==> src/rtl/j_count_ctrl.sv <==
// j_count_ctrl
// Sequencing controller for a W-bit Johnson shift counter (j_count). The
// counter shifts Q <= {Q[W-2:0], din} on every rising clk; this block
// drives din and observes Q through q_in.
//
// Ports:
//   clk        system clock, rising edge
//   reset      asynchronous active-low reset
//   cmd_run    start stepping (accepted in IDLE)
//   cmd_load   start serial load of load_pat (accepted in IDLE)
//   cmd_stop   abort any operation, return to IDLE
//   load_pat   pattern captured when cmd_load is accepted
//   run_len    step count captured on cmd_run, 0 = free-run
//   q_in       parallel Q from j_count
//   din        serial input to j_count (combinational)
//   busy       high in any state other than IDLE
//   load_done  one-cycle pulse when a load completes
//   run_done   one-cycle pulse when a bounded run completes
//   phase      Johnson index of q_in, 0 when illegal
//   illegal    q_in is not one of the 2W Johnson codes
//   err_flag   sticky, set when RUN sees an illegal code
//
// state | meaning
// IDLE  | waiting for a command, din=0
// LOAD  | shifting pat_sr out MSB first for W cycles
// RUN   | Johnson stepping, din=~q_in[W-1]
// FLUSH | W cycles of din=0 to clear an illegal code, then back to RUN

module j_count_ctrl #(
   parameter int W     = 4,
   parameter int LEN_W = 8
) (
   input  logic                     clk,
   input  logic                     reset,
   input  logic                     cmd_run,
   input  logic                     cmd_load,
   input  logic                     cmd_stop,
   input  logic [W-1:0]             load_pat,
   input  logic [LEN_W-1:0]         run_len,
   input  logic [W-1:0]             q_in,
   output logic                     din,
   output logic                     busy,
   output logic                     load_done,
   output logic                     run_done,
   output logic [$clog2(2*W)-1:0]   phase,
   output logic                     illegal,
   output logic                     err_flag
);

   localparam int PW = $clog2(2*W);
   localparam int CW = (W > 2) ? $clog2(W) : 1;

   typedef enum logic [1:0] {
      IDLE  = 2'd0,
      LOAD  = 2'd1,
      RUN   = 2'd2,
      FLUSH = 2'd3
   } state_t;

   state_t            state;
   logic [W-1:0]      pat_sr;
   logic [CW-1:0]     bit_cnt;
   logic [LEN_W-1:0]  step_cnt;

   logic [PW:0]       ones;
   logic [PW:0]       trans;

   // A Johnson code has at most one transition between adjacent bits.
   // Codes with bit 0 set are on the rising half of the ring (index = ones),
   // the rest are on the falling half (index = 2W - ones, or 0 for all-zero).
   always_comb begin
      ones  = '0;
      trans = '0;
      for (int i = 0; i < W; i++) begin
         ones = ones + {{PW{1'b0}}, q_in[i]};
      end
      for (int i = 0; i < W-1; i++) begin
         trans = trans + {{PW{1'b0}}, q_in[i] ^ q_in[i+1]};
      end
      illegal = (trans > {{PW{1'b0}}, 1'b1});
      phase   = '0;
      if (!illegal) begin
         if (q_in[0]) begin
            phase = ones[PW-1:0];
         end else if (ones != '0) begin
            // PW'(2*W) wraps to 0 when 2W is a power of two; modulo math still holds
            phase = PW'(2*W) - ones[PW-1:0];
         end
      end
   end

   always_comb begin
      din = 1'b0;
      case (state)
         LOAD:    din = pat_sr[W-1];
         RUN:     din = ~q_in[W-1];
         default: din = 1'b0;
      endcase
   end

   always_ff @(posedge clk or negedge reset) begin
      if (!reset) begin
         state     <= IDLE;
         busy      <= 1'b0;
         load_done <= 1'b0;
         run_done  <= 1'b0;
         err_flag  <= 1'b0;
         pat_sr    <= '0;
         bit_cnt   <= '0;
         step_cnt  <= '0;
      end else begin
         load_done <= 1'b0;
         run_done  <= 1'b0;
         if (cmd_stop) begin
            state <= IDLE;
            busy  <= 1'b0;
         end else begin
            case (state)
               IDLE: begin
                  if (cmd_load) begin
                     state    <= LOAD;
                     busy     <= 1'b1;
                     pat_sr   <= load_pat;
                     bit_cnt  <= '0;
                     err_flag <= 1'b0;
                  end else if (cmd_run) begin
                     state    <= RUN;
                     busy     <= 1'b1;
                     step_cnt <= run_len;
                     err_flag <= 1'b0;
                  end
               end
               LOAD: begin
                  pat_sr <= {pat_sr[W-2:0], 1'b0};
                  if (bit_cnt == CW'(W-1)) begin
                     state     <= IDLE;
                     busy      <= 1'b0;
                     load_done <= 1'b1;
                  end else begin
                     bit_cnt <= bit_cnt + 1'b1;
                  end
               end
               RUN: begin
                  if (illegal) begin
                     state    <= FLUSH;
                     err_flag <= 1'b1;
                     bit_cnt  <= '0;
                  end else if (step_cnt != '0) begin
                     // step_cnt of 0 means free-run: no countdown, no done
                     step_cnt <= step_cnt - 1'b1;
                     if (step_cnt == LEN_W'(1)) begin
                        state    <= IDLE;
                        busy     <= 1'b0;
                        run_done <= 1'b1;
                     end
                  end
               end
               FLUSH: begin
                  if (bit_cnt == CW'(W-1)) begin
                     state <= RUN;
                  end else begin
                     bit_cnt <= bit_cnt + 1'b1;
                  end
               end
               default: begin
                  state <= IDLE;
                  busy  <= 1'b0;
               end
            endcase
         end
      end
   end

endmodule

==> config.mk <==
export PLATFORM = ihp-sg13g2
export DESIGN_NAME = j_count_ctrl
export DESIGN_NICKNAME = d
export VERILOG_FILES = /design/src/rtl/j_count_ctrl.sv
export SDC_FILE = /design/constraint.sdc
export NUM_CORES = 1
export LEC_CHECK = 0
export BUFFER_PORTS_ARGS = -buffer_cell sg13g2_buf_2
export CAP_MARGIN = 20
export CORE_MARGIN = 20
export CORE_UTILIZATION = 49
export CTS_CLUSTER_DIAMETER = 120
export DETAILED_ROUTE_END_ITERATION = 10
export PLACE_DENSITY = 0.83
export SYNTH_ARGS = -nofsm -noshare
export SYNTH_HDL_FRONTEND = slang
export SYNTH_SLANG_ARGS = --single-unit
==> constraint.sdc <==
create_clock -name clk -period 2.61 [get_ports clk]
set_clock_uncertainty 0.05 [all_clocks]
set_input_delay 0.522 -clock clk [delete_from_list [all_inputs] [get_ports clk]]
set_output_delay 0.522 -clock clk [all_outputs]
set_load 0.02 [all_outputs]
After elaboration in Yosys (flattened, before gate mapping) --
Index checks and enable logic that the tools add are counted.
Operators by class: add/subtract/negate cells 8, multipliers 0, div/mod/pow operators 0, magnitude comparators 1, equal/unequal tests 21, shift operators 0, muxes and demuxes 44, bitwise operators 5, reduce and logical (&&, ||, !) cells 13
Operator list (number):
- 8-bit two-way mux | 4
- 2-bit two-way mux | 11
- 1-bit two-way mux | 18
- 3-bit != test (second input constant) | 6
- 8-bit one-hot mux with 2 select lines | 1
- 2-bit != test (second input constant) | 7
- 4-bit != test (second input constant) | 3
- 6-bit AND reduction | 2
- 3-bit two-way mux | 3
- 8-bit by 1-bit equality test with 1-bit output (second input constant) | 1
- 2-bit one-hot mux with 4 select lines | 1
- 4-bit one-hot mux with 2 select lines | 1
- 4-bit AND reduction | 2
- 4-bit nonzero test | 2
- 8-bit nonzero test | 1
- 8-bit by 1-bit subtractor with 8-bit output (second input constant) | 1
- 2-bit by 1-bit adder with 3-bit output | 2
- 2-bit equality test (second input constant) | 3
- 2-bit one-hot mux with 3 select lines | 1
- 5-bit AND reduction | 1
- 1-bit by 1-bit adder with 2-bit output | 2
- 3-bit by 1-bit adder with 4-bit output | 1
- 4-bit two-way mux | 1
- 1-bit one-hot mux with 2 select lines | 2
- other kinds (11) | 15
Storage, ports and cells: register bits 20, bits in latches 0, bits in writable memories 0, memory bits (read-only) 0, input bits 21, output and inout bits 9, word-level logic and storage cells 100, memories kept 0

Logic depth before layout (Yosys ltp) --
Gate-level depths: netlist of the first run.
word-level depth 7, depth in mapped cells 7

Least setup slack after synthesis of the first run --
Ideal clock, no wire load.
path kind input to output, start input port q_in[0], end output port illegal, data arrival time 952 ps, data required time 2038 ps, setup slack 1086 ps, cell stages on the path 4, path buffers 0, cell sequence nand2b_2 > nand3b_1 > and2_1 > inv_1
Between the ends: longest elaborated chain between the ends 4
RTL lines:
- start, declared | RTL line 40 | input logic [W-1:0] q_in,
- 1-bit bitwise XOR | RTL line 78 | trans = trans + {{PW{1'b0}}, q_in[i] ^ q_in[i+1]};
- 1-bit by 1-bit adder with 2-bit output | RTL line 78
- 2-bit by 1-bit adder with 3-bit output | RTL line 78
- 3-bit by 1-bit > comparator with 1-bit output | RTL line 80 | illegal = (trans > {{PW{1'b0}}, 1'b1});
- end, declared | RTL line 46 | output logic illegal,
Every way passes these cells.

Final worst setup path of the first run --
start input port q_in[3], end output port illegal
Between the ends: longest elaborated chain between the ends 3
RTL lines (RTL line):
- 1-bit bitwise XOR | 78
- 2-bit by 1-bit adder with 3-bit output | 78
- 3-bit by 1-bit > comparator with 1-bit output | 80
Every way passes these cells.

==> run_results.csv, run 1 <==
group,metric,value,unit
synth,ys_types,33,
placed_design,port_buffers,29,
floorplanning,rows,17,
global_route,grt_max_degree,9,
cts,insertion_delay,200,ps
final_layout,area_growth_syn_to_layout,11.9,%
hold_path,min-delay-path-class,"reg2reg",
sta,timing.final.crit_share,69.7,%
critical_path,crit_top_cell,"buf_2",
floorplanning,initial_core_util,52.8,%
synth,syn_nets,171,
placed_design,dp_hpwl,3.63,mm
critical_path,r2r_slack,1220,ps
global_route,grt_overflow_total,0,
route,ant_nets,0,
cts,clk_pin_slew_worst_paths,50,ps
cts,cts_setup_buffers,0,
critical_path,cp-end-kind,"output pin",
sta,min_period,1820,ps
route,drt-vias-per-instance,6.36,
route,num_vias,1177,
synth,synth_area_leaders,"dfrbpq_1 42%, o21ai_1 5.5%, nand2_1 5.3%, mux2_1 4.7%, nor2_1 4.1%",
cts,cts_tree,"built",
power,finalPower,1.00,mW
global_route,antenna_found_initial,0,
cts,htreeDepth,2,
floorplanning,io_pins,30,
sta,hold_viol,0,
critical_path,start_kind,"input pin",
synth,syn_inst,150,
final_layout,fin_cells,185,
synth,netlist.area_leader.share,42.4,%
sta,max_slew.worst_pin.slew,289,ps
route,avgRoutedWirePerCell,24.2,um
synth,synth_top_area_cell,"dfrbpq_1",
route,wirelength,4.47,mm
floorplanning,die_h,109,um
critical_path,max_stage_delay,150,ps
critical_path,critical_path_cell_count,6,
cts,cts_buffers,5,
global_route,grt_pass1_vias,1196,
synth,synth_area,2310,sq um
outcome,status,"completed",
route,first_pass_iters,4,
critical_path,critPathKind,"in2out",
sta,max_freq,0.550,GHz
critical_path,critical_path.top_delay_family,"simple AND/OR/NAND/NOR gates",
final_layout,final_common_cell,"buf_2",
final_layout,nets,208,
run,max_cap_viol_count,0,
global_route,grt_pass1_wl,7.29,mm
cts,cts_resized,0,
power,p_leak,123,nW
critical_path,crit_arrival,1250,ps
cts,clock_path_buffers,2,
critical_path,worst-path-max-fanout,7,
critical_path,worstPathCellList,"buf_2 > nand2b_1 > nand3_1 > and2_1 > inv_1 > buf_2",
cts,ctsRootBufferMaster,"buf_2",
critical_path,worstPathRequired,2040,ps
sta,rsz0062_at_grt,"false",
placed_design,gp_congestion,0.523,
power,power.density,387,nW/um^2
final_layout,final_cell_mix,"34 x buf_2, 20 x dfrbpq_1, 17 x nand2_1",
hold_path,whs_path_depth,2,
floorplanning,tap_cells,0,
global_route,grt.total_usage,5.48,%
sta,tns,0,ps
synth,ys_seq_area_share,42.4,%
synth,syn_avg_cell_area,15.4,sq um
floorplanning,die_area,11800,sq um
final_layout,diodes,0,
critical_path,rr_worst_depth,6,
sta,finalMaxSlewViolations,0,
sta,slew_headroom,88.5,%
sta,finalSetupViolations,0,
floorplanning,core_area,4380,sq um
placed_design,dp.cells,180,
critical_path,cp_num_buf_inv,3,
route,drcViolationCount,0,
synth,yosysWarnings,1,
synth,ys_ff_latch,20,
floorplanning,die_w,109,um
cts,holdBufCountCts,0,
final_layout,drive_above_1_share,24.3,%
cts,cts_sinks,20,
critical_path,crit_slowest_cell,"nand3_1",
synth,synth_top_flop_cell,"dfrbpq_1",
route,dr.first_iter.drc_count,114,
power,peakVddDrop,0.00356,V
sta,drv_fanout,0,
==> power breakdown <==
group | total [mW] | internal [mW] | switching, mW
clock network | 0.0999 | 0.0381 | 0.0618
logic | 0.265 | 0.130 | 0.134
registers | 0.638 | 0.570 | 0.0678
total | 1.00 | 0.738 | 0.264
==> kinds of logic (layout without fill, tap and decap cells) <==
logic type             Yosys count  in the layout  share of synthesized area, %
buffers and inverters           12             47                          5.49
AND/OR/NAND/NOR                 76             76                          30.8
multiplexers                     7              7                          5.57
flip-flops                      20             20                          42.4
AO/OA/AOI/OAI                   35             35                          15.8
==> cells in the mapped netlist, types with 2 or more instances <==
master    number
mux2_1         6
nor2b_1        5
nand2_1       17
buf_1          2
and2_1         3
a21oi_1        7
and3_1         2
buf_8          2
inv_1          6
dfrbpq_1      20
nand4_1        2
a221oi_1       2
o21ai_1       14
nor2_1        13
nand2b_2       3
a21o_1         6
a22oi_1        5
nor4_1         2
nor3_1         6
or2_1          3
nand2b_1       4
nand3b_1       3
nand3_1        6
or2_2          2
==> per-layer routing <==
| layer | wire length [um] | up-vias | global-route usage [%] |
|---|---|---|---|
| Metal5 | 0 | - | 0 |
| Metal4 | 196 | 0 | 0 |
| Metal3 | 1780 | 29 | 7.89 |
| Metal2 | 2490 | 531 | 15.0 |
| Metal1 | - | 617 | - |
==> worst paths after layout <==
| check | startpoint | end |
|---|---|---|
| setup reg to reg | state[1] | busy |
| hold reg to reg | busy | busy |
| max in group asynchronous | reset | err_flag |
| hold / removal | busy | busy |
| setup / recovery | q_in[3] | illegal |
| min in group asynchronous | reset | pat_sr[0] |
==> sequential cells by signal, summed over array words and instances, names as in the netlist <==
name	cells
err_flag	1
busy	1
step_cnt	8
pat_sr	4
state	2
bit_cnt	2
run_done	1
load_done	1
==> metrics by stage <==
stage               hold slack, ps  util, %  area (sq um)  setup WS (ps)
floorplan                      230        -          2310           1090
global placement               245     58.1          2540            860
detailed placement             247     58.1          2540            787
CTS                            263     59.1          2590            786
global route                   294     59.1          2590            739
finish                         259     59.1          2590            791
==> tightest hold or removal path: cells and delay by family (launching register included) <==
| kind | cells | cell delay [ps] |
|---|---|---|
| AOI/OAI and AO/OA | 1 | 50 |
| and+or+nand+nor | 1 | 40 |
| DFF | 1 | 190 |
==> cell type report <==
type	count	area [sq um]
clock buffers	5	45.4
fillers	244	1790
inverters	7	50.8
multi-input cells	118	1210
flip-flops and latches	20	980
repair buffers	35	307
No activity file was read; power rests on OpenSTA's default activity.
==> run 2, diff against run 1 <==
==> constraint.sdc (replaced) <==
create_clock -name clk -period 1.7 [get_ports clk]
set_clock_uncertainty 0.05 [all_clocks]
set_input_delay 0.34 -clock clk [delete_from_list [all_inputs] [get_ports clk]]
set_output_delay 0.34 -clock clk [all_outputs]
set_load 0.02 [all_outputs]
==> run 2 against run 1 <==
Effect of this change:
- combinational power increased by 54%
- worst hold slack improved by 9.4 ps
- sequential cell count unchanged
- critical path type unchanged
- largest cell class unchanged
- highest routed layer unchanged
==> run_results.csv, run 2 (same netlist as run 1, synthesis figures left out) <==
group,metric,value,unit
outcome,status,"completed",
sta,finalSetupViolations,0,
route,num_vias,1187,
final_layout,final_cell_mix,"34 x buf_2, 20 x dfrbpq_1, 17 x nand2_1",
final_layout,largestRegisters,"step_cnt: 8 flops, pat_sr: 4 flops",
final_layout,finish.utilization,59.1,%
run,max_cap_viol_count,0,
cts,clk_pin_slew_worst_paths,60,ps
route,ant_nets,0,
cts,ctsRootBufferMaster,"buf_2",
power,finalPower,1.54,mW
critical_path,worst-path-max-fanout,7,
power,p_seq_share,63.7,%
sta,tns,0,ps
sta,slew_headroom,89.0,%
global_route,grt.total_usage,5.34,%
route,drt-metal2-wl,2.41,mm
power,p_leak,126,nW
route,wl_metal3,1.74,mm
floorplanning,die_area,11800,sq um
final_layout,largest_reg_flops,8,
final_layout,final_common_cell,"buf_2",
cts,cts_resized,0,
final_layout,top_register,"step_cnt",
floorplanning,core_area,4380,sq um
critical_path,crit_slowest_cell,"nand3_1",
sta,max_slew.worst_pin.slew,275,ps
critical_path,crit_top_cell,"buf_2",
sta,finalMaxSlewViolations,0,
placed_design,gp_congestion,0.523,
final_layout,nets,208,
floorplanning,rows,17,
floorplanning,tap_cells,0,
route,drcViolationCount,0,
final_layout,area_growth_syn_to_layout,11.9,%
critical_path,worstPathRequired,1310,ps
cts,cts_tree,"built",
critical_path,critPathKind,"in2out",
sta,rsz0062_at_grt,"false",
route,drt-vias-per-instance,6.42,
sta,hold_viol,0,
global_route,grt_pass1_vias,1127,
global_route,grt_pass1_wl,7.03,mm
critical_path,crit_arrival,1040,ps
route,dr.first_iter.drc_count,94,
placed_design,port_buffers,29,
critical_path,worstPathCellList,"buf_2 > nand2b_1 > nand3_1 > and2_1 > inv_1 > buf_2",
sta,drv_fanout,0,
cts,clock_path_buffers,2,
sta,max_freq,0.697,GHz
power,pwr-share-clk,9.8,%
sta,timing.final.crit_share,84.4,%
cts,htreeDepth,2,
cts,holdBufCountCts,0,
final_layout,diodes,0,
power,switching_power,0.408,mW
critical_path,cp_num_buf_inv,3,
global_route,grt_max_degree,9,
cts,cts_buffers,5,
power,swShare,26.5,%
route,wirelength,4.48,mm
floorplanning,io_pins,30,
global_route,antenna_found_initial,0,
route,avgRoutedWirePerCell,24.2,um
floorplanning,die_h,109,um
critical_path,start_kind,"input pin",
critical_path,cp-end-kind,"output pin",
critical_path,max_stage_delay,150,ps
hold_path,min-delay-path-class,"reg2reg",
critical_path,critical_path.top_delay_family,"simple AND/OR/NAND/NOR gates",
floorplanning,initial_core_util,52.8,%
cts,cts_sinks,20,
global_route,grt_overflow_total,0,
power,p_int,1.13,mW
route,first_pass_iters,4,
final_layout,drive_above_1_share,24.3,%
cts,insertion_delay,190,ps
route,metal4_length,330,um
placed_design,dp_hpwl,3.65,mm
power,comb_power_share,26.4,%
sta,min_period,1430,ps
floorplanning,die_w,109,um
cts,cts_setup_buffers,0,
power,peakVddDrop,0.00452,V
power,power.density,595,nW/um^2
==> run 2: cell counts in the layout (fill, tap and decap cells not counted) <==
No cell type changed its count.
==> run 2: power by group through the flow <==
stage | logic, mW | registers, mW | clock network (mW)
after floorplan | 0.308 | 0.963 | 0
after global placement | 0.388 | 0.982 | 0
after detailed placement | 0.400 | 0.992 | 0
after CTS | 0.407 | 0.980 | 0.155
after global routing | 0.452 | 0.999 | 0.173
final | 0.408 | 0.982 | 0.152
==> run 2: layout make-up <==
type	instances	area (sq um)
inverter	7	50.8
fill	235	1790
multi-input combinational	118	1210
timing repair buffer	35	307
clock buffer	5	45.4
sequential	20	980
==> run 2: metrics by stage <==
stage                     hold WS [ps]  area [sq um]  setup WS [ps]  instances
after floorplan                    230          2310            540        150
after global placement             244          2540            318        180
after detailed placement           248          2540            270        180
after CTS                          264          2590            267        185
after global routing               251          2590            204        185
final                              268          2590            266        185
==> run 2: path summary, 6_finish.rpt <==
check                      cells after the start  slack, ps   startpoint          end
max                                            6        270      q_in[3]      illegal
min reg2reg                                    2        270    pat_sr[0]    pat_sr[0]
max reg2reg                                    5        390  step_cnt[0]  step_cnt[7]
min                                            2        270    pat_sr[0]    pat_sr[0]
min in group asynchronous                      1        310        reset    pat_sr[0]
max in group asynchronous                      2       1000        reset   bit_cnt[0]
==> run 2: metal layers <==
| metal | share of wire, % | vias to the layer above | track usage, % |
|---|---|---|---|
| Metal2 | 54 | 511 | 14.8 |
| Metal1 | - | 616 | - |
| Metal3 | 39 | 60 | 7.53 |
| Metal5 | 0 | - | 0 |
| Metal4 | 7.4 | 0 | 0 |
==> run 2: worst register-to-register path, delay by kind of cell, from the launching register on <==
kind / cells / stage delay, ps
simple gates: 4 / 770
flops: 1 / 240
compound gates: 1 / 110
==> run 3, diff against run 2 <==
--- a/config.mk
+++ b/config.mk
@@ -5,13 +5,14 @@
 export SDC_FILE = /design/constraint.sdc
 export NUM_CORES = 1
 export LEC_CHECK = 0
+export ABC_AREA = 1
 export BUFFER_PORTS_ARGS = -buffer_cell sg13g2_buf_2
 export CAP_MARGIN = 20
 export CORE_MARGIN = 20
 export CORE_UTILIZATION = 49
 export CTS_CLUSTER_DIAMETER = 120
 export DETAILED_ROUTE_END_ITERATION = 10
-export PLACE_DENSITY = 0.83
+export PLACE_DENSITY = 0.86
 export SYNTH_ARGS = -nofsm -noshare
 export SYNTH_HDL_FRONTEND = slang
 export SYNTH_SLANG_ARGS = --single-unit
==> constraint.sdc (replaced) <==
create_clock -name clk -period 1.3 [get_ports clk]
set_clock_uncertainty 0.05 [all_clocks]
set_input_delay 0.26 -clock clk [delete_from_list [all_inputs] [get_ports clk]]
set_output_delay 0.26 -clock clk [all_outputs]
set_load 0.02 [all_outputs]
==> run 3 against run 2 <==
Effect of this change:
- routed wire length decreased by 3.4%
- die area about the same
- critical endpoint unchanged
- largest power group unchanged
- worst hold slack got worse by 97 ps
==> run_results.csv, run 3 <==
group,metric,value,unit
critical_path,r2r_slack,110,ps
final_layout,final_common_cell,"nand2_1",
sta,tns,0,ps
route,drt-vias-per-instance,5.45,
critical_path,worstPathCellList,"buf_2 > xor2_1 > nand2_1 > nand2_1 > nand2_1 > inv_1 > buf_2",
synth,synth.most_common_cell,"nand2_1",
critical_path,start_kind,"input pin",
synth,syn_inst,177,
synth,ys_seq_area_share,42.4,%
power,p_int,1.56,mW
sta,slew_headroom,85.1,%
power,pwr-share-clk,8.9,%
cts,htreeDepth,2,
synth,syn_nets,198,
global_route,grt_overflow_total,0,
final_layout,nets,243,
critical_path,worstPathRequired,990,ps
global_route,antenna_found_initial,0,
route,dr.first_iter.drc_count,56,
sta,max_freq,0.818,GHz
synth,synth_top_flop_cell,"dfrbpq_1",
hold_path,min-delay-path-class,"in2reg",
sta,finalSetupViolations,0,
power,power.density,837,nW/um^2
cts,clk_pin_slew_worst_paths,50,ps
critical_path,max_stage_delay,140,ps
critical_path,worst-path-max-fanout,4,
synth,synth_comb_area_leader,"simple AND/OR/NAND/NOR gates",
critical_path,critPathKind,"in2out",
final_layout,top_register,"step_cnt",
global_route,grt_pass1_wl,7.06,mm
floorplanning,die_area,11800,sq um
floorplanning,die_w,109,um
route,drcViolationCount,0,
hold_path,hold_start,"cmd_stop",
outcome,status,"completed",
placed_design,dp.cells,214,
final_layout,final_area,2690,sq um
power,switching_power,0.694,mW
cts,cts_tree,"built",
synth,synth_area_leaders,"dfrbpq_1 42%, nand2_1 15%, o21ai_1 8.6%, inv_1 4.7%, a21oi_1 4.7%",
synth,syn_avg_cell_area,13.1,sq um
floorplanning,rows,17,
final_layout,largest_reg_flops,8,
critical_path,critical_path.top_delay_family,"buffers and inverters",
hold_path,hold_end,"load_done",
final_layout,largestRegisters,"step_cnt: 8 flops, pat_sr: 4 flops",
hold_path,whs_path_depth,2,
synth,netlist.area_leader.share,42.4,%
final_layout,seq_area,983,sq um
cts,clock_path_buffers,2,
cts,cts_buffers,5,
floorplanning,core_area,4380,sq um
critical_path,crit_arrival,910,ps
route,avgRoutedWirePerCell,19.7,um
route,first_pass_iters,4,
critical_path,cp-end-kind,"output pin",
global_route,grt_pass1_vias,1112,
synth,yosysWarnings,1,
sta,min_period,1220,ps
global_route,grt.total_usage,5.23,%
critical_path,rr_worst_depth,7,
synth,ys_ff_latch,20,
critical_path,r2r-end,"step_cnt[1]",
floorplanning,io_pins,30,
sta,hold_viol,0,
synth,synth_area,2310,sq um
final_layout,final_cell_mix,"47 x nand2_1, 35 x buf_2, 22 x o21ai_1",
final_layout,multiInputGateArea,1180,sq um
critical_path,crit_top_cell,"nand2_1",
run,max_cap_viol_count,0,
final_layout,diodes,0,
final_layout,fill_cells,260,
synth,yosys.area_share.simple,33.7,%
synth,synth_top_area_cell,"dfrbpq_1",
placed_design,placed_area,2630,sq um
sta,finalMaxSlewViolations,0,
power,comb_power_share,33.6,%
synth,synth_common_cells,"47 x nand2_1, 22 x o21ai_1, 20 x dfrbpq_1, 20 x inv_1",
sta,timing.final.crit_share,94.1,%
critical_path,reg2reg_from,"step_cnt[1]",
global_route,grt_max_degree,9,
cts,cts_sinks,20,
synth,synthMuxAreaShare,0,%
sta,max_slew.worst_pin.slew,374,ps
cts,ctsRootBufferMaster,"buf_2",
route,wirelength,4.32,mm
power,p_leak,115,nW
synth,yosys.area_share.xor_xnor,3.77,%
route,ant_nets,0,
final_layout,fin_cells,220,
critical_path,cp_num_buf_inv,3,
final_layout,area_growth_syn_to_layout,16.4,%
synth,ys_types,24,
power,p_seq_share,57.4,%
power,peakVddDrop,0.00963,V
power,finalPower,2.25,mW
cts,holdBufCountCts,0,
final_layout,drive_above_1_share,22.3,%
floorplanning,initial_core_util,52.8,%
floorplanning,tap_cells,0,
cts,insertion_delay,190,ps
critical_path,critical_path_cell_count,7,
sta,drv_fanout,0,
placed_design,port_buffers,29,
floorplanning,die_h,109,um
critical_path,crit_slowest_cell,"xor2_1",
placed_design,dp_hpwl,3.50,mm
power,swShare,30.8,%
synth,synth-compound-area-share,13.3,%
route,num_vias,1199,
placed_design,gp_congestion,0.506,
[run 3: metal layers]
metal | GRT usage (%) | wire (um) | part of all wire (%) | vias to the layer above
Metal5 | 0 | 0 | 0 | -
Metal4 | 0 | 146 | 3.4 | 0
Metal3 | 7.83 | 1730 | 40 | 29
Metal2 | 13.9 | 2450 | 57 | 501
Metal1 | - | - | - | 669
[run 3: cell type report]
class | count | share of cell area, %
Clock buffer | 5 | 1.69
Inverter | 20 | 4.05
Multi-Input combinational cell | 133 | 43.8
Sequential cell | 20 | 36.5
Timing Repair Buffer | 42 | 14.0
[run 3: repair_timing]
action / in CTS / in global routing
gates resized for setup: 1 / 2
setup buffers: 0 / 1
pin swaps: 0 / 1
setup endpoints to repair: 1 / 4
[run 3: worst reg2reg max path, stage delays in order (launching register included)]
cell and delay [ps]:
dfrbpq_1 240, nor2_2 80, nand2b_2 90, nor3_2 100, nand3b_1 160, nand3_1 220, nand2_2 80, o21ai_1 40
[run 3: power groups by stage]
stage / combinational [mW] / sequential (mW) / clock [mW]
after floorplan: 0.546 / 1.28 / 0
after global placement: 0.725 / 1.29 / 0
after detailed placement: 0.744 / 1.30 / 0
after CTS: 0.754 / 1.29 / 0.207
after global routing: 0.853 / 1.31 / 0.231
final: 0.758 / 1.29 / 0.202
[run 3: worst max-delay path by stage]
stage | from | to | slack, ps
2_1_floorplan | step_cnt[0] | step_cnt[1] | 230
3_3_place_gp | q_in[1] | step_cnt[2] | -20
3_5_place_dp | q_in[1] | step_cnt[1] | -60
4_1_cts | state[1] | din | 20
5_1_grt | q_in[1] | illegal | -20
6_report | q_in[1] | illegal | 80
[run 3: kinds of logic (layout without fill, tap and decap cells)]
kind of cell | after synthesis | in the layout
and+or+nand+nor | 93 | 93
DFF | 20 | 20
AOI/OAI and AO/OA | 34 | 34
xor gates and xnor gates | 6 | 6
buffers and inverters | 24 | 67
[run 3: metrics by stage]
step                      utilization, %  hold WS, ps  setup slack [ps]
after floorplan                        -          212               234
after global placement              60.1          222             -15.3
after detailed placement            60.1          225             -58.8
after CTS                           61.2          161              23.0
after global routing                61.4          151             -24.4
final                               61.4          171              77.1
